Note: the PDK is modified. The flow below ran on IHP SG13G2 with a modified .lib file, in which the cells' delays, pin capacitances and power were randomly rescaled. The results are therefore not those of the original IHP SG13G2. The other PDK files (.lef, .gds, wire RC) are unchanged.

<file path="src/rtl/stereolbm_axis_cambm_deadlock_reporter.sv">
// Sticky deadlock reporter for the stereolbm_axis_cambm dataflow region monitors.
// Define STEREOLBM_DEADLOCK_TIMESTAMP_EN to latch a free-running cycle count into dl_timestamp.
module stereolbm_axis_cambm_deadlock_reporter #(
  parameter int NUM_MON   = 8,
  parameter int IDX_W     = 3,
  parameter int PERSIST_W = 16,
  parameter int PERSIST   = 1000
) (
  input  logic               ap_clk,
  input  logic               ap_rst_n,
  input  logic [NUM_MON-1:0] mon_block,
  input  logic               dl_clear,
  output logic               dl_detect,
  output logic [IDX_W-1:0]   dl_first_idx,
  output logic [NUM_MON-1:0] dl_snapshot,
  output logic               dl_report_valid,
  input  logic               dl_report_ready,
  output logic [31:0]        dl_timestamp
);

  typedef enum logic [1:0] {IDLE, ARMED, DETECTED, REPORTED} state_t;

  localparam logic [PERSIST_W-1:0] CNT_LAST = PERSIST_W'(PERSIST - 1);

  state_t               state_q, state_d;
  logic [PERSIST_W-1:0] cnt_q, cnt_d;
  logic [IDX_W-1:0]     run_idx_q, run_idx_d;
  logic [IDX_W-1:0]     first_idx_q, first_idx_d;
  logic [NUM_MON-1:0]   snapshot_q, snapshot_d;
  logic                 detect_q, detect_d;
  logic                 valid_q, valid_d;
  logic [31:0]          ts_now;

  logic                 any_blk;
  logic                 hit;
  logic [IDX_W-1:0]     lowest_idx;

  assign any_blk = |mon_block;

  always_comb begin
    lowest_idx = '0;
    for (int i = NUM_MON - 1; i >= 0; i--) begin
      if (mon_block[i]) lowest_idx = IDX_W'(i);
    end
  end

`ifdef STEREOLBM_DEADLOCK_TIMESTAMP_EN
  logic [31:0] ts_cnt_q, ts_cnt_d;
  logic [31:0] ts_q, ts_d;

  assign ts_now   = ts_cnt_q;
  assign ts_cnt_d = ts_cnt_q + 32'd1;
  assign ts_d     = (hit && !dl_clear) ? ts_cnt_q : ts_q;

  always_ff @(posedge ap_clk or negedge ap_rst_n) begin
    if (!ap_rst_n) begin
      ts_cnt_q <= '0;
      ts_q     <= '0;
    end else begin
      ts_cnt_q <= ts_cnt_d;
      ts_q     <= ts_d;
    end
  end

  assign dl_timestamp = ts_q;
`else
  assign ts_now       = '0;
  assign dl_timestamp = ts_now;
`endif

  always_comb begin
    state_d     = state_q;
    cnt_d       = cnt_q;
    run_idx_d   = run_idx_q;
    first_idx_d = first_idx_q;
    snapshot_d  = snapshot_q;
    hit         = 1'b0;

    case (state_q)
      IDLE: begin
        if (any_blk) begin
          run_idx_d = lowest_idx;
          cnt_d     = PERSIST_W'(1);
          if (PERSIST == 1) hit = 1'b1;
          else              state_d = ARMED;
        end
      end
      ARMED: begin
        if (!any_blk) begin
          cnt_d   = '0;
          state_d = IDLE;
        end else if (cnt_q == CNT_LAST) begin
          hit = 1'b1;
        end else begin
          cnt_d = cnt_q + PERSIST_W'(1);
        end
      end
      DETECTED: begin
        if (dl_report_ready) state_d = REPORTED;
      end
      default: ;
    endcase

    // Clear beats both a detection and a handshake landing on the same edge.
    if (dl_clear) begin
      state_d = IDLE;
      cnt_d   = '0;
    end else if (hit) begin
      state_d     = DETECTED;
      cnt_d       = '0;
      snapshot_d  = mon_block;
      first_idx_d = (state_q == IDLE) ? lowest_idx : run_idx_q;
    end

    detect_d = (state_d == DETECTED) || (state_d == REPORTED);
    valid_d  = (state_d == DETECTED);
  end

  always_ff @(posedge ap_clk or negedge ap_rst_n) begin
    if (!ap_rst_n) begin
      state_q     <= IDLE;
      cnt_q       <= '0;
      run_idx_q   <= '0;
      first_idx_q <= '0;
      snapshot_q  <= '0;
      detect_q    <= 1'b0;
      valid_q     <= 1'b0;
    end else begin
      state_q     <= state_d;
      cnt_q       <= cnt_d;
      run_idx_q   <= run_idx_d;
      first_idx_q <= first_idx_d;
      snapshot_q  <= snapshot_d;
      detect_q    <= detect_d;
      valid_q     <= valid_d;
    end
  end

  assign dl_detect       = detect_q;
  assign dl_report_valid = valid_q;
  assign dl_first_idx    = first_idx_q;
  assign dl_snapshot     = snapshot_q;

endmodule

</file>
<file path="config.mk">
export PLATFORM = ihp-sg13g2
export DESIGN_NAME = stereolbm_axis_cambm_deadlock_reporter
export DESIGN_NICKNAME = d
export VERILOG_FILES = /design/src/rtl/stereolbm_axis_cambm_deadlock_reporter.sv
export SDC_FILE = /design/constraint.sdc
export NUM_CORES = 1
export LEC_CHECK = 0
export BUFFER_PORTS_ARGS = -buffer_cell sg13g2_buf_4
export CAP_MARGIN = 25
export CORE_ASPECT_RATIO = 0.9
export CORE_UTILIZATION = 50
export DETAILED_ROUTE_END_ITERATION = 12
export GPL_TIMING_DRIVEN = 0
export LIB_FILES = /design/modified/sg13g2_stdcell_typ_1p20V_25C.lib
export PLACE_DENSITY = 0.77
export SLEW_MARGIN = 30
export SYNTH_ARGS = -nofsm -noshare
export SYNTH_HDL_FRONTEND = slang
export SYNTH_SLANG_ARGS = --single-unit
</file>
<file path="constraint.sdc">
create_clock -name ap_clk -period 1.48 [get_ports ap_clk]
set_input_delay 0.296 -clock ap_clk [delete_from_list [all_inputs] [get_ports ap_clk]]
set_output_delay 0.296 -clock ap_clk [all_outputs]
set_load 0.01 [all_outputs]
</file>
<file path="ihp-sg13g2_excerpts/config.mk">
# Excerpt of ihp-sg13g2/config.mk
# A value set with ?= is a default, which the design's own settings replace.
export DONT_USE_CELLS += \
sg13g2_lgcp_1 \
sg13g2_sighold \
sg13g2_slgcp_1 \
sg13g2_dfrbp_2
export IO_PLACER_V ?= Metal2
export IO_PLACER_H ?= Metal3
export CORE_MARGIN ?= 17.5
export PLACE_DENSITY ?= 0.65
export MIN_ROUTING_LAYER    ?= Metal2
export MAX_ROUTING_LAYER    ?= Metal5
</file>
<file path="ihp-sg13g2_excerpts/tech.lef">
# Excerpt of ihp-sg13g2/lef/sg13g2_tech.lef
LAYER Metal1
  TYPE ROUTING ;
  DIRECTION HORIZONTAL ;
  PITCH 0.42 ;
  WIDTH 0.16 ;
END Metal1
LAYER Metal2
  TYPE ROUTING ;
  DIRECTION VERTICAL ;
  PITCH 0.48 ;
  WIDTH 0.20 ;
END Metal2
LAYER Metal3
  TYPE ROUTING ;
  DIRECTION HORIZONTAL ;
  PITCH 0.42 ;
  WIDTH 0.20 ;
END Metal3
LAYER Metal4
  TYPE ROUTING ;
  DIRECTION VERTICAL ;
  PITCH 0.48 ;
  WIDTH 0.20 ;
END Metal4
LAYER Metal5
  TYPE ROUTING ;
  DIRECTION HORIZONTAL ;
  PITCH 0.42 ;
  WIDTH 0.20 ;
END Metal5
# Excerpt of ihp-sg13g2/lef/sg13g2_stdcell.lef
SITE CoreSite
  CLASS CORE ;
  SIZE 0.48 BY 3.78 ;
END CoreSite
</file>
<file path="ihp-sg13g2_excerpts/setRC.tcl">
# Excerpt of ihp-sg13g2/setRC.tcl
# kohm/um and pF/um, for estimates until the routed wires are extracted.
set_layer_rc -layer Metal2 -resistance 2.53519E-03 -capacitance 1.69121E-04
set_layer_rc -layer Metal3 -resistance 1.54329E-03 -capacitance 1.82832E-04
set_layer_rc -layer Metal4 -resistance 6.31424E-04 -capacitance 1.66454E-04
set_layer_rc -layer Metal5 -resistance 6.84051E-04 -capacitance 8.57431E-05
set_wire_rc -signal -resistance 2.07259E-03 -capacitance 1.73072E-04
set_wire_rc -clock -resistance 2.48603E-03 -capacitance 1.44812E-04
</file>
<file path="ihp-sg13g2_excerpts/modified/cells.lib">
/* modified .lib: these are not the original PDK's values */
/* An excerpt, not the whole library; the values are the modified ones that the flow read. Cells:
   for some kinds of gate, the type with the most instances after synthesis (run 1). Some cells of
   the worst setup path after synthesis (run 1) are included. Some of that path's arcs have their
   delay table, with only the index points near the path's slews and loads. Further tables are
   examples, with their first few index points only. Everything else is left out. */
/* /design/modified/sg13g2_stdcell_typ_1p20V_25C.lib (modified) */
library (sg13g2_stdcell_typ_1p20V_25C) {
  delay_model : table_lookup;
  capacitive_load_unit (1,pf);
  leakage_power_unit : "1pW";
  time_unit : "1ns";
  voltage_unit : "1V";
  input_threshold_pct_fall : 50;
  input_threshold_pct_rise : 50;
  nom_voltage : 1.2;
  output_threshold_pct_fall : 50;
  output_threshold_pct_rise : 50;
  slew_lower_threshold_pct_fall : 20;
  slew_lower_threshold_pct_rise : 20;
  slew_upper_threshold_pct_fall : 80;
  slew_upper_threshold_pct_rise : 80;
  power_lut_template (POWER_7x7ds1) {
    variable_1 : input_transition_time;
    variable_2 : total_output_net_capacitance;
  }
  lu_table_template (TIMING_DELAY_7x7ds1) {
    variable_1 : input_net_transition;
    variable_2 : total_output_net_capacitance;
  }
  power_lut_template (passive_POWER_7x1ds1) {
    variable_1 : input_transition_time;
  }
  cell (sg13g2_a21oi_1) {
    area : 9.072;
    cell_leakage_power : 152.254;
    pin (Y) {
      direction : "output";
      function : "!((A1*A2)+B1)";
    }
    pin (A1) {
      direction : "input";
      capacitance : 0.00280295;
    }
    pin (A2) {
      direction : "input";
      capacitance : 0.00283603;
    }
    pin (B1) {
      direction : "input";
      capacitance : 0.00267681;
    }
  }
  cell (sg13g2_a21oi_2) {
    area : 14.5152;
    pin (Y) {
      direction : "output";
      function : "!((A1*A2)+B1)";
      timing () {
        related_pin : "A1";
        timing_sense : negative_unate;
        timing_type : combinational;
        cell_rise (TIMING_DELAY_7x7ds1) {
          index_1 ("0.0186, 0.0966, 0.174");
          index_2 ("0.001, 0.0468");
          values ( \
            "0.0345783, 0.144601", \
            "0.0545113, 0.170823", \
            "0.0649941, 0.192797" \
          );
        }
      }
    }
    pin (A1) {
      direction : "input";
      capacitance : 0.00540613;
    }
    pin (A2) {
      direction : "input";
      capacitance : 0.00565466;
    }
    pin (B1) {
      direction : "input";
      capacitance : 0.0052453;
    }
  }
  cell (sg13g2_and2_1) {
    area : 9.072;
    cell_leakage_power : 198.158;
    pin (X) {
      direction : "output";
      function : "(A*B)";
      timing () {
        related_pin : "A";
        timing_sense : positive_unate;
        timing_type : combinational;
        cell_rise (TIMING_DELAY_7x7ds1) {
          index_1 ("0.0186, 0.0966");
          index_2 ("0.001, 0.0234");
          values ( \
            "0.0689494, 0.140485", \
            "0.102427, 0.174975" \
          );
        }
      }
    }
    pin (A) {
      direction : "input";
      capacitance : 0.0021866;
    }
    pin (B) {
      direction : "input";
      capacitance : 0.00218106;
    }
  }
  cell (sg13g2_buf_1) {
    area : 7.2576;
    cell_leakage_power : 243.801;
    pin (X) {
      direction : "output";
      function : "A";
      internal_power () {
        related_pin : "A";
        rise_power (POWER_7x7ds1) {
          index_1 ("0.0186, 0.0966");
          index_2 ("0.001, 0.0234, 0.039");
          values ( \
            "0.00571442, 0.00612442, 0.00611389", \
            "0.00544305, 0.00577911, 0.00585591" \
          );
        }
      }
    }
    pin (A) {
      direction : "input";
      capacitance : 0.00160701;
    }
  }
  cell (sg13g2_buf_4) {
    area : 14.5152;
    pin (X) {
      direction : "output";
      function : "A";
      timing () {
        related_pin : "A";
        timing_sense : positive_unate;
        timing_type : combinational;
        cell_rise (TIMING_DELAY_7x7ds1) {
          index_1 ("0.0186, 0.0966, 0.174");
          index_2 ("0.001, 0.0936");
          values ( \
            "0.0609419, 0.125966", \
            "0.0968033, 0.162844", \
            "0.122179, 0.190347" \
          );
        }
      }
    }
    pin (A) {
      direction : "input";
      capacitance : 0.00262853;
    }
  }
  cell (sg13g2_dfrbpq_1) {
    area : 48.9888;
    cell_leakage_power : 975.086;
    pin (Q) {
      direction : "output";
      function : "IQ";
      timing () {
        related_pin : "CLK";
        timing_sense : non_unate;
        timing_type : rising_edge;
        cell_rise (TIMING_DELAY_7x7ds1) {
          index_1 ("0.0186, 0.0966, 0.174");
          index_2 ("0.001, 0.0234");
          values ( \
            "0.0922241, 0.130718", \
            "0.114391, 0.153224", \
            "0.129536, 0.168297" \
          );
        }
      }
    }
    pin (CLK) {
      direction : "input";
      capacitance : 0.00193878;
      internal_power () {
        rise_power (passive_POWER_7x1ds1) {
          index_1 ("0.0186, 0.0966, 0.174");
          values ( \
            "0.00994212, 0.00959445, 0.00961821" \
          );
        }
      }
    }
    pin (D) {
      direction : "input";
      capacitance : 0.000993734;
    }
    pin (RESET_B) {
      direction : "input";
      capacitance : 0.00356066;
    }
    ff (IQ,IQN) {
      clear : "RESET_B'";
      clocked_on : "CLK";
      next_state : "D";
    }
  }
  cell (sg13g2_inv_1) {
    area : 5.4432;
    cell_leakage_power : 105.845;
    pin (Y) {
      direction : "output";
      function : "!(A)";
      timing () {
        related_pin : "A";
        timing_sense : negative_unate;
        timing_type : combinational;
        cell_rise (TIMING_DELAY_7x7ds1) {
          index_1 ("0.0186, 0.0966");
          index_2 ("0.001, 0.0234");
          values ( \
            "0.0228268, 0.0942356", \
            "0.0442151, 0.141391" \
          );
        }
      }
    }
    pin (A) {
      direction : "input";
      capacitance : 0.00232263;
    }
  }
  cell (sg13g2_mux2_1) {
    area : 18.144;
    cell_leakage_power : 453.264;
    pin (X) {
      direction : "output";
      function : "(!S*A0)+(S*A1)";
      timing () {
        related_pin : "A0";
        timing_sense : positive_unate;
        timing_type : combinational;
        cell_rise (TIMING_DELAY_7x7ds1) {
          index_1 ("0.0186, 0.0966, 0.174");
          index_2 ("0.001, 0.0234, 0.039");
          values ( \
            "0.0466575, 0.0883638, 0.114579", \
            "0.0676308, 0.109534, 0.135806", \
            "0.081903, 0.124333, 0.15069" \
          );
        }
      }
      internal_power () {
        related_pin : "S";
        rise_power (POWER_7x7ds1) {
          index_1 ("0.0186, 0.0966, 0.174");
          index_2 ("0.001, 0.0234");
          values ( \
            "0.00735218, 0.00766047", \
            "0.0072782, 0.00757085", \
            "0.00725293, 0.00748823" \
          );
        }
      }
    }
    pin (A0) {
      direction : "input";
      capacitance : 0.00194638;
    }
    pin (A1) {
      direction : "input";
      capacitance : 0.00201923;
    }
    pin (S) {
      direction : "input";
      capacitance : 0.00353522;
    }
  }
  cell (sg13g2_nand4_1) {
    area : 10.8864;
    cell_leakage_power : 128.201;
    pin (Y) {
      direction : "output";
      function : "!(A*B*C*D)";
      timing () {
        related_pin : "B";
        timing_sense : negative_unate;
        timing_type : combinational;
        cell_rise (TIMING_DELAY_7x7ds1) {
          index_1 ("0.0966, 0.174, 0.3294");
          index_2 ("0.001, 0.0234");
          values ( \
            "0.0485085, 0.111919", \
            "0.0614167, 0.140516", \
            "0.077949, 0.185245" \
          );
        }
      }
    }
    pin (A) {
      direction : "input";
      capacitance : 0.00269877;
    }
    pin (B) {
      direction : "input";
      capacitance : 0.00282972;
    }
    pin (C) {
      direction : "input";
      capacitance : 0.00284733;
    }
    pin (D) {
      direction : "input";
      capacitance : 0.00281938;
    }
  }
  cell (sg13g2_nor2_1) {
    area : 7.2576;
    cell_leakage_power : 121.898;
    pin (Y) {
      direction : "output";
      function : "!(A+B)";
    }
    pin (A) {
      direction : "input";
      capacitance : 0.00291905;
    }
    pin (B) {
      direction : "input";
      capacitance : 0.0028023;
    }
  }
  cell (sg13g2_nor4_1) {
    area : 10.8864;
    pin (Y) {
      direction : "output";
      function : "!(A+B+C+D)";
      timing () {
        related_pin : "A";
        timing_sense : negative_unate;
        timing_type : combinational;
        cell_rise (TIMING_DELAY_7x7ds1) {
          index_1 ("0.0186, 0.0966, 0.174");
          index_2 ("0.001, 0.0234, 0.039");
          values ( \
            "0.0753155, 0.248691, 0.36788", \
            "0.0917547, 0.265637, 0.385128", \
            "0.102708, 0.278188, 0.397916" \
          );
        }
      }
    }
    pin (A) {
      direction : "input";
      capacitance : 0.00286728;
    }
    pin (B) {
      direction : "input";
      capacitance : 0.00288288;
    }
    pin (C) {
      direction : "input";
      capacitance : 0.00285344;
    }
    pin (D) {
      direction : "input";
      capacitance : 0.00271929;
    }
  }
  cell (sg13g2_o21ai_1) {
    area : 9.072;
    cell_leakage_power : 203.89;
    pin (Y) {
      direction : "output";
      function : "!((A1+A2)*B1)";
      timing () {
        related_pin : "A1";
        timing_sense : negative_unate;
        timing_type : combinational;
        cell_fall (TIMING_DELAY_7x7ds1) {
          index_1 ("0.0186, 0.0966");
          index_2 ("0.001, 0.0234");
          values ( \
            "0.0356839, 0.108866", \
            "0.0563734, 0.135947" \
          );
        }
      }
    }
    pin (A1) {
      direction : "input";
      capacitance : 0.00340527;
    }
    pin (A2) {
      direction : "input";
      capacitance : 0.00337401;
    }
    pin (B1) {
      direction : "input";
      capacitance : 0.00324173;
    }
  }
  cell (sg13g2_or2_1) {
    area : 9.072;
    cell_leakage_power : 222.896;
    pin (X) {
      direction : "output";
      function : "(A+B)";
      timing () {
        related_pin : "A";
        timing_sense : positive_unate;
        timing_type : combinational;
        cell_rise (TIMING_DELAY_7x7ds1) {
          index_1 ("0.0186, 0.0966, 0.174");
          index_2 ("0.001, 0.0234, 0.039");
          values ( \
            "0.0383294, 0.0831919, 0.112726", \
            "0.0636007, 0.108819, 0.13839", \
            "0.079898, 0.125708, 0.15525" \
          );
        }
      }
    }
    pin (A) {
      direction : "input";
      capacitance : 0.00175281;
    }
    pin (B) {
      direction : "input";
      capacitance : 0.00163096;
    }
  }
  cell (sg13g2_tielo) {
    area : 7.2576;
    cell_leakage_power : 83.3011;
    pin (L_LO) {
      direction : "output";
      function : "0";
    }
  }
  cell (sg13g2_xnor2_1) {
    area : 14.5152;
    cell_leakage_power : 305.784;
    pin (Y) {
      direction : "output";
      function : "!(A^B)";
      timing () {
        related_pin : "A";
        timing_sense : non_unate;
        timing_type : combinational;
        cell_rise (TIMING_DELAY_7x7ds1) {
          index_1 ("0.0186, 0.0966");
          index_2 ("0.001, 0.0234, 0.039");
          values ( \
            "0.0402531, 0.137947, 0.204497", \
            "0.060634, 0.161751, 0.22857" \
          );
        }
      }
    }
    pin (A) {
      direction : "input";
      capacitance : 0.00517205;
    }
    pin (B) {
      direction : "input";
      capacitance : 0.00468125;
    }
  }
}
</file>
The following results are with the modified .lib, not the original.
Word-level counts from Yosys, hierarchy flattened. Index checks and enable logic that the tools add are counted.

Add/subtract/negate cells: 1. Eq/ne operators: 7. Muxes and demuxes: 24. Bitwise logic cells: 1. Reduce and logical (&&, ||, !) cells: 7.

Operators with widths (count): $mux W16 (5); $pmux W16 S2 (1); $mux W3 (9); $add A16 B1 Y16 const B (1); $eq A16 B10 Y1 const B (1); $mux W2 (5); $reduce_or A8 Y1 (1); $eq A2 B2 Y1 const B (3); $pmux W2 S3 (1); $ne A5 B5 Y1 const B (1); $ne A4 B4 Y1 const B (1); $reduce_and A2 Y1 (2); $reduce_bool A4 Y1 (1); $mux W1 (3); $reduce_and A3 Y1 (1); $eq A2 B1 Y1 const B (1); $logic_not A2 Y1 (1); $logic_or A1 B1 Y1 (1); $not A1 Y1 (1).

Bits in registers: 34. Input port bits: 12. Output and inout bits: 45. Logic and storage cells: 47.

Logic depth before layout (Yosys ltp). Gate-level depths: netlist (run 1).

Word-level depth: 9. Gate-level depth with buffers: 8. Gate-level depth less buffers: 5.

Worst setup path before layout (run 1). OpenSTA, ideal clock, no wires.

Path type: in2reg. Start: in mon_block[5]. End: reg cnt_q[13]. Setup time: 0.071 ns. Arrival: 0.900 ns. Required time: 1.409 ns. Path slack: 0.510 ns. Cell stages on the path: 6. Cell sequence: nor4_1 nand4_1 nand4_1 buf_4 o21ai_1 a21oi_2.

Longest elaborated chain between the ends: 5.

Ends and longest elaborated chain: from (decl) (line 11) `input logic [NUM_MON-1:0] mon_block,`; $reduce_or A8 Y1 (*) (line 38) `assign any_blk = |mon_block;`; $mux W1 / $mux W16 (equally long branches) (line 89) `if (!any_blk) begin`; $mux W1 / $pmux W16 S2 (equally long branches) (line 79) `case (state_q)`; $ne A5 B5 Y1 (no source line), or another cell as far along; $reduce_and A3 Y1 (no source line) / $mux W16 (equally long branches); to (signal assigned) (line 130) `cnt_q <= cnt_d;`; to (decl) (line 26) `logic [PERSIST_W-1:0] cnt_q, cnt_d;`.

Mark *: on every way between the ends. The rest lies on a longest branch, timed or not. A chain may end at the register's enable or synchronous reset.

Worst setup path in the final report (run 1).
Start: reg cnt_q[8]. End: reg snapshot_q[4] (netlist: dl_snapshot[4]).

Longest elaborated chain between the ends: 5.

Ends and longest elaborated chain: $eq A16 B10 Y1 (line 92) `end else if (cnt_q == CNT_LAST) begin`; $mux W1 (line 92); $mux W1 (line 89); $mux W1 (line 79); $reduce_and A2 Y1 (no source line); to (signal assigned) (line 133) `snapshot_q <= snapshot_d;`; to (decl) (line 29) `logic [NUM_MON-1:0] snapshot_q, snapshot_d;`.

Every way passes these cells.

Use of the excerpt's cells after synthesis (run 1).
Instances and area: buf_1 (count 37, area 268.5 um^2); dfrbpq_1 (count 33, area 1616.6 um^2); nor2_1 (count 17, area 123.4 um^2); mux2_1 (count 12, area 217.7 um^2); a21oi_1 (count 12, area 108.9 um^2); nand4_1 (count 11, area 119.8 um^2); inv_1 (count 9, area 49.0 um^2); o21ai_1 (count 7, area 63.5 um^2); and2_1 (count 6, area 54.4 um^2); nor4_1 (count 5, area 54.4 um^2); or2_1 (count 4, area 36.3 um^2); a21oi_2 (count 3, area 43.5 um^2); xnor2_1 (count 3, area 43.5 um^2); buf_4 (count 1, area 14.5 um^2); tielo (count 1, area 7.3 um^2); types not in the excerpt (15) (count 57, area 627.5 um^2); total (count 218, area 3448.9 um^2).

Worst setup path after synthesis (run 1), arc by arc. OpenSTA, ideal clock, no wires.

Path type: in2reg. Input arrival: 0.2960 ns.

Arc by arc: nor4_1 (timing arc A to Y, edge in and out fall to rise, input slew 0.0000 ns, fanout 4, load capacitance 0.0113 pF, arc delay 0.1513 ns); nand4_1 (timing arc C to Y, edge in and out rise to fall, input slew 0.1605 ns, fanout 6, load capacitance 0.0162 pF, arc delay 0.2010 ns); nand4_1 (timing arc B to Y, edge in and out fall to rise, input slew 0.1746 ns, fanout 1, load capacitance 0.0027 pF, arc delay 0.0676 ns); buf_4 (timing arc A to X, edge in and out rise to rise, input slew 0.0493 ns, fanout 7, load capacitance 0.0208 pF, arc delay 0.0890 ns); o21ai_1 (timing arc A1 to Y, edge in and out rise to fall, input slew 0.0336 ns, fanout 1, load capacitance 0.0055 pF, arc delay 0.0545 ns); a21oi_2 (timing arc A1 to Y, edge in and out fall to rise, input slew 0.0409 ns, fanout 1, load capacitance 0.0010 pF, arc delay 0.0402 ns).

Arrival: 0.8997 ns. Required time: 1.4094 ns. Path slack: 0.5098 ns.

The following results are with the modified .lib, not the original.
==> reports/results.ini, run 1 <==
[run_status]
run_status=finished, final reports clean

[die]
die_y_um=114
boundaryPins=57
rows=20
die_area_um2=13900
taps=0
core_area_um2=6570
die_x_um=123
start_util_pct=52.5

[grt]
antenna_found_initial=0
grt_pass1_vias=1671
grt_use_total_pct=6.64
grt_max_degree=9
grt_pass1_wl_um=10200
grt-ovfl-total=0

[final_layout]
post-route-util_pct=65.1
drive_gt1_share_pct=16.5
syn2layout_area_growth_pct=23.9
instances_no_fill=297
regArea_um2=1620
nets=304
final_cell_area_um2=4270
fillers=354
multi_input_area_um2=1430
diodes=0

[clocking]
clkLatencyLatePin_ns=0.18
post-cts-setup-buffers=0
root_buffer=buf_4
htreeDepth=3
path_clk_slew_ns=0.03
cts_resized=0
cts_max_path_buffers=2
cts_tree=built
cts_inserted_buffers=9
postCtsHoldBufs=0
clock_sinks=33

[worst_setup_path]
crit_top_cell=nand4_1
critPathKind=flip-flop to flip-flop
path_delay_family=simple AND/OR/NAND/NOR gates
cp-end-kind=flip-flop
worstPathCellList=nand4_1 > nor4_1 > nand4_1 > nor3_1 > buf_2 > buf_1 > mux2_1
crit_buf_inv=2
cp_data_required_time_ns=1.59
slowest_stage=nor4_1
cpPeakStageDelay_ns=0.25
cp-start-kind=flip-flop
critPathArrivalTime_ns=1.30
critPathMaxFanout=8

[routing]
avgViaCountPerCell=5.33
wl_um=6390
route.metal4.wl_um=75
post-route-drc-count=0
wl_metal2_um=3550
drt_iter0_drc=107
wl_per_cell_um=21.5
first_pass_iters=4
ant_nets=0
dr_wl_metal3_um=2770
vias=1584

[synthesis]
synth_area_per_cell_um2=15.8
synth_area_um2=3450
ys_seq_area_share_pct=46.9
synth_top_area_share_pct=46.9
synth.distinct_cells=30
synth_compound_area_share_pct=10.7
ys_ff_latch=33
yosysWarningCount=1
synth_simple_gate_area_share_pct=21.9
synth-xor-area-share_pct=2.53
yosys-mux-area-fraction_pct=6.31
synthCells=218
synth_top_flop_cell=dfrbpq_1
synth_comb_area_leader=simple AND/OR/NAND/NOR gates
ys_top_cells_by_area=dfrbpq_1, buf_1, mux2_1
synth_top_area_cell=dfrbpq_1

[sta]
finClkSkew_ns=0.00428
tns_ns=0
setup_violations=0
fmax_mhz=837
min_period_over_period_pct=80.8
timing.final.ws_setup_ns=0.285
tightest_slew_ns=0.280
min_period_ns=1.20
hold_violations=0
finalMaxSlewViolations=0
grt_setup_unrepaired=no
slew_headroom_pct=88.8
drv_fanout=0

[placement]
gp_congestion=0.511
dpl_cell_area_um2=4080
dp_hpwl_um=5110
placedCellCount=281
io_buffers=24
pre_cts_ws_ns=0.182

[power_and_ir_drop]
p_seq_share_pct=64.9
p_leak_uw=0.260
power.density_nw_per_um2=397
internal-power_uw=1450
pwr-share-clk_pct=28.7
power.switching_uw=245
p_comb_share_pct=6.4
ir_worst_vdd_v=0.00260
p_sw_share_pct=14.4

[hold_path]
hold_path.class=flip-flop to flip-flop

[run]
drv_cap=0

[flip-flops by register name, indices dropped and copies added (netlist names)]
register / cells
dl_detect: 1
run_idx_q: 3
state_q: 1
dl_first_idx: 3
cnt_q: 16
dl_report_valid: 1
dl_snapshot: 8
[power by group through the flow]
stage	Combinational [uW]	Clock, uW	Sequential, uW
CTS	103	501	1100
detailed placement	103	0	1110
floorplan	61.4	0	1110
finish	109	488	1100
global route	125	542	1100
global placement	98.2	0	1110
[logic make-up after synthesis]
logic type | count (synthesis)
AOI/OAI and AO/OA | 35
xor gates and xnor gates | 6
buffers and inverters | 51
DFF | 33
muxes | 12
other | 1
and+or+nand+nor | 80
[routing by layer]
layer / global-route usage [%] / part of all wire [%] / vias up
Metal1: - / - / 875
Metal2: 17.3 / 56 / 695
Metal3: 10.4 / 43 / 14
Metal4: 0 / 1.2 / 0
Metal5: 0 / 0 / -
[cell usage after synthesis (3+ instances only)]
cell type and n:
or4_1 3, and2_1 6, xor2_1 3, mux2_1 12
nor2_1 17, or2_1 4, a21oi_1 12, a22oi_1 7
buf_1 37, nand3_1 5, a21oi_2 3, a21o_1 6
nor4_1 5, or3_1 3, nand2_1 10, dfrbpq_1 33
nor3_1 7, o21ai_1 7, nor2b_1 3, inv_1 9
nand4_1 11, xnor2_1 3
[final timing paths]
path / startpoint / end / slack [ns] / depth (start not counted)
worst min-delay path: run_idx_q[0]$_DFFE_PN0P_ / run_idx_q[0]$_DFFE_PN0P_ / 0.17 / 2
min in group asynchronous: ap_rst_n / run_idx_q[1]$_DFFE_PN0P_ / 0.35 / 2
worst max-delay path: cnt_q[8]$_DFFE_PN0P_ / dl_snapshot[4]$_DFFE_PN0P_ / 0.28 / 7
max in group asynchronous: ap_rst_n / dl_report_valid$_DFF_PN0_ / 0.95 / 3
worst max register to register: cnt_q[8]$_DFFE_PN0P_ / dl_snapshot[4]$_DFFE_PN0P_ / 0.28 / 7
worst min register to register: run_idx_q[0]$_DFFE_PN0P_ / run_idx_q[0]$_DFFE_PN0P_ / 0.17 / 2
[metrics by stage]
step	power, uW	hold slack (ns)
after global placement	1210	0.166
final	1700	0.172
after floorplan	1170	0.159
after global routing	1770	0.185
after CTS	1710	0.172
after detailed placement	1210	0.167
[worst reg2reg max path, stage by stage, from the launching register on]
cell	delay, ns
dfrbpq_1	0.14
nand4_1	0.11
nor4_1	0.25
nand4_1	0.15
nor3_1	0.10
buf_2	0.10
buf_1	0.15
mux2_1	0.12
[area by class of cell]
type                            instances  share of cell area (%)
Sequential cell                        33                    37.8
Multi-Input combinational cell        133                    33.4
Timing Repair Buffer                   32                    9.51
Buffer                                 42                    8.15
Tie cell                               32                    5.43
Clock buffer                           16                    4.54
Inverter                                9                    1.15
[placed cells by master (no fill, tap or decap), drive strengths merged]
master,n
dfrbpq,33
a21o,6
nor2,17
o21ai,7
and2,6
or2,4
nor3,7
and3,3
nand2b,1
tielo,32
nand2,10
xnor2,3
a22oi,7
nand4,11
nor4,5
or3,3
mux2,12
or4,3
a21oi,15
nor2b,3
xor2,3
nand3,5
and4,2
buf,90
inv,9
Note: power is estimated with default switching activity, not from simulation.
==> inputs of run 2 (changes only) <==
ABC_AREA = 1   (was not set)
clock period = 1.2 ns   (was 1.48 ns; I/O delays follow)
The following results are with the modified .lib, not the original.
==> run 2 against run 1 <==
  * Die area is 1.7% lower
  * Via count is 0.69% higher
  * Global-route usage is 0.33 points lower
  * First-iteration DRC count is 50% lower
  * Clock skew hardly changed
  * Cell area is 2.4% lower
  * Sequential share of layout area is 0.94 points higher
  * Utilization is 0.86 points lower
  * Wire length is 8.3% lower
  * Sequential cell count stayed put
  * Non-clock buffer count is 9 lower
  * Clock power is 26% higher
  * Largest cell class unchanged
==> reports/results.ini, run 2 <==
[synthesis]
synth_area_um2=3370  ; -2.4%
synth_top_flop_cell=dfrbpq_1
ys_top_cells_by_area=dfrbpq_1, nor2_1, buf_1
synth_area_per_cell_um2=13.7  ; -13%
synthCells=245  ; +12%
synth_top_area_share_pct=48.0  ; +1.1 points
ys_ff_latch=33  ; unchanged
synth_commonest_cells=nor2_1, dfrbpq_1, buf_1
yosysWarningCount=1  ; unchanged
ys_seq_area_share_pct=48.0  ; +1.1 points
synthMostInstantiatedCell=nor2_1
synth_top_area_cell=dfrbpq_1
synth.distinct_cells=26  ; -13%

[hold_path]
holdPathEnd=cnt_q[2]$_DFFE_PN0P_
hold_path.class=flip-flop to flip-flop
hold_depth=2  ; unchanged
worstHoldStart=cnt_q[2]$_DFFE_PN0P_

[worst_setup_path]
worstPathCellList=inv_4 > nor2_2 > nand3_1 > nor3_2 > nand2_2 > nor2_2 > buf_8 > buf_1 > mux2_1
critPathArrivalTime_ns=1.01  ; -0.29 ns
cp-start-kind=flip-flop
crit_buf_inv=3  ; +1
slowest_stage=buf_1
critPathKind=flip-flop to flip-flop
path_delay_family=simple AND/OR/NAND/NOR gates
reg2reg_depth=9  ; +2
cpPeakStageDelay_ns=0.13  ; -0.12 ns
r2r_slack_ns=0.30  ; +0.02 ns
cp_data_required_time_ns=1.31  ; -0.28 ns
cp-end-kind=flip-flop
critPathMaxFanout=8  ; unchanged
worst_r2r_endpoint=dl_snapshot[1]$_DFFE_PN0P_
crit_top_cell=nor2_2
r2r_start=state_q[0]$_DFF_PN0_

[die]
die_y_um=113  ; -0.83%
die_x_um=122  ; -0.85%
core_area_um2=6500  ; -1.1%
rows=20  ; unchanged
boundaryPins=57  ; unchanged
start_util_pct=51.8  ; -0.67 points
die_area_um2=13700  ; -1.7%
taps=0  ; unchanged

[final_layout]
layout_commonest_cell=nor2_1
largest_reg_flops=16  ; unchanged
drive_gt1_share_pct=17.4  ; +0.89 points
instances_no_fill=322  ; +8.4%
nets=329  ; +8.2%
regMostFlops=cnt_q
diodes=0  ; unchanged
syn2layout_area_growth_pct=23.9  ; about the same
fillers=344  ; -2.8%
layout_common_cells=nor2_1, buf_1, dfrbpq_1, tielo, buf_4
final_cell_area_um2=4170  ; -2.4%

[clocking]
cts_inserted_buffers=9  ; unchanged
post-cts-setup-buffers=0  ; unchanged
clkLatencyLatePin_ns=0.18  ; about the same
htreeDepth=3  ; unchanged
clock_sinks=33  ; unchanged
postCtsHoldBufs=0  ; unchanged
path_clk_slew_ns=0.03  ; about the same
root_buffer=buf_4
cts_resized=0  ; unchanged
cts_tree=built
cts_max_path_buffers=2  ; unchanged

[routing]
wl_metal2_um=2950  ; -17%
dr_wl_metal3_um=2810  ; +1.4%
vias=1595  ; +0.69%
highest-signal-layer=Metal4
wl_per_cell_um=18.2  ; -15%
route.metal4.wl_um=104  ; +39%
drt_iter0_drc=53  ; -50%
post-route-drc-count=0  ; unchanged
first_pass_iters=4  ; unchanged
ant_nets=0  ; unchanged
avgViaCountPerCell=4.95  ; -7.1%
wl_um=5870  ; -8.3%

[sta]
fmax_mhz=1120  ; +34%
finalMaxSlewViolations=0  ; unchanged
grt_setup_unrepaired=no
setup_violations=0  ; unchanged
min_period_ns=0.895  ; -0.300 ns
tightest_slew_ns=0.159  ; -0.121 ns
tns_ns=0  ; unchanged
min_period_over_period_pct=74.6  ; -6.2 points
drv_fanout=0  ; unchanged
slew_headroom_pct=93.7  ; +4.8 points
hold_violations=0  ; unchanged
hold_slack_ns=0.176  ; +0.00401 ns
finClkSkew_ns=0.00389  ; -0.000395 ns

[grt]
grt-ovfl-total=0  ; unchanged
antenna_found_initial=0  ; unchanged
grt_pass1_vias=1690  ; +1.1%
grt_pass1_wl_um=9510  ; -7.2%
grt_use_total_pct=6.31  ; -0.33 points
grt_max_degree=9  ; unchanged

[placement]
dpl_cell_area_um2=3980  ; -2.5%
gp_congestion=0.541  ; +5.8%
placedCellCount=306  ; +8.9%
dp_hpwl_um=4740  ; -7.2%
io_buffers=23  ; -4.2%

[power_and_ir_drop]
power.density_nw_per_um2=503  ; +27%
p_total_uw=2100  ; +24%
p_leak_uw=0.263  ; +1.2%
ir_worst_vdd_v=0.00390  ; +50%

[run_status]
run_status=finished, final reports clean

[run]
drv_cap=0  ; unchanged

-- run 2: worst max-delay path by stage --
stage | start | endpoint | slack, ns | depth (start not counted)
final | state_q[0]$_DFF_PN0_ | dl_snapshot[1]$_DFFE_PN0P_ | 0.30 | 9
after floorplan | mon_block[3] | dl_snapshot[1]$_DFFE_PN0P_ | 0.45 | 8
after CTS | state_q[0]$_DFF_PN0_ | dl_snapshot[1]$_DFFE_PN0P_ | 0.29 | 9
after global routing | cnt_q[4]$_DFFE_PN0P_ | dl_snapshot[1]$_DFFE_PN0P_ | 0.19 | 8
after detailed placement | mon_block[7] | cnt_q[3]$_DFFE_PN0P_ | 0.12 | 10
after global placement | mon_block[7] | cnt_q[3]$_DFFE_PN0P_ | 0.28 | 9
-- run 2: cells by family (layout without fill, tap and decap cells) --
group | after synthesis | after routing | share of synthesized area (%)
xor+xnor | 2 | 2 | 0.862
other cells | 1 | 32 | 0.216
compound gates | 19 | 19 | 5.12
buf+inv | 68 | 114 | 14.1
simple gates | 118 | 118 | 29.5
mux | 4 | 4 | 2.21
flops | 33 | 33 | 48.0
-- run 2: power breakdown --
group	total [uW]	internal, uW	switching [uW]
logic	125	50.6	74.3
registers	1360	1350	5.18
clock network	615	385	230
total	2100	1790	310
-- run 2: worst min-delay path, stage by stage, from the launching register on --
cell      delay [ns]
dfrbpq_1        0.10
nor2_1          0.04
nor3_1          0.02
-- run 2: final cells by class --
class,count,area [um^2],share of cell area [%]
flip-flops and latches,33,1620,38.8
multi-input cells,143,1270,30.4
repair buffers,30,385,9.22
plain buffers,35,288,6.92
tie cells,32,232,5.57
clock buffers,16,194,4.65
inverters,33,187,4.48
-- run 2: metrics by stage --
| step | utilization (%) | setup WS [ns] |
|---|---|---|
| 2_1_floorplan | - | 0.451 |
| 4_1_cts | 64.2 | 0.286 |
| 3_5_place_dp | 61.2 | 0.124 |
| 3_3_place_gp | 60.4 | 0.280 |
| 5_1_grt | 64.2 | 0.194 |
| 6_report | 64.2 | 0.305 |
-- run 2: routing by layer --
metal	vias to the layer above	global-route usage (%)
Metal1	890	-
Metal3	28	10.8
Metal4	0	0
Metal2	677	14.9
Metal5	-	0
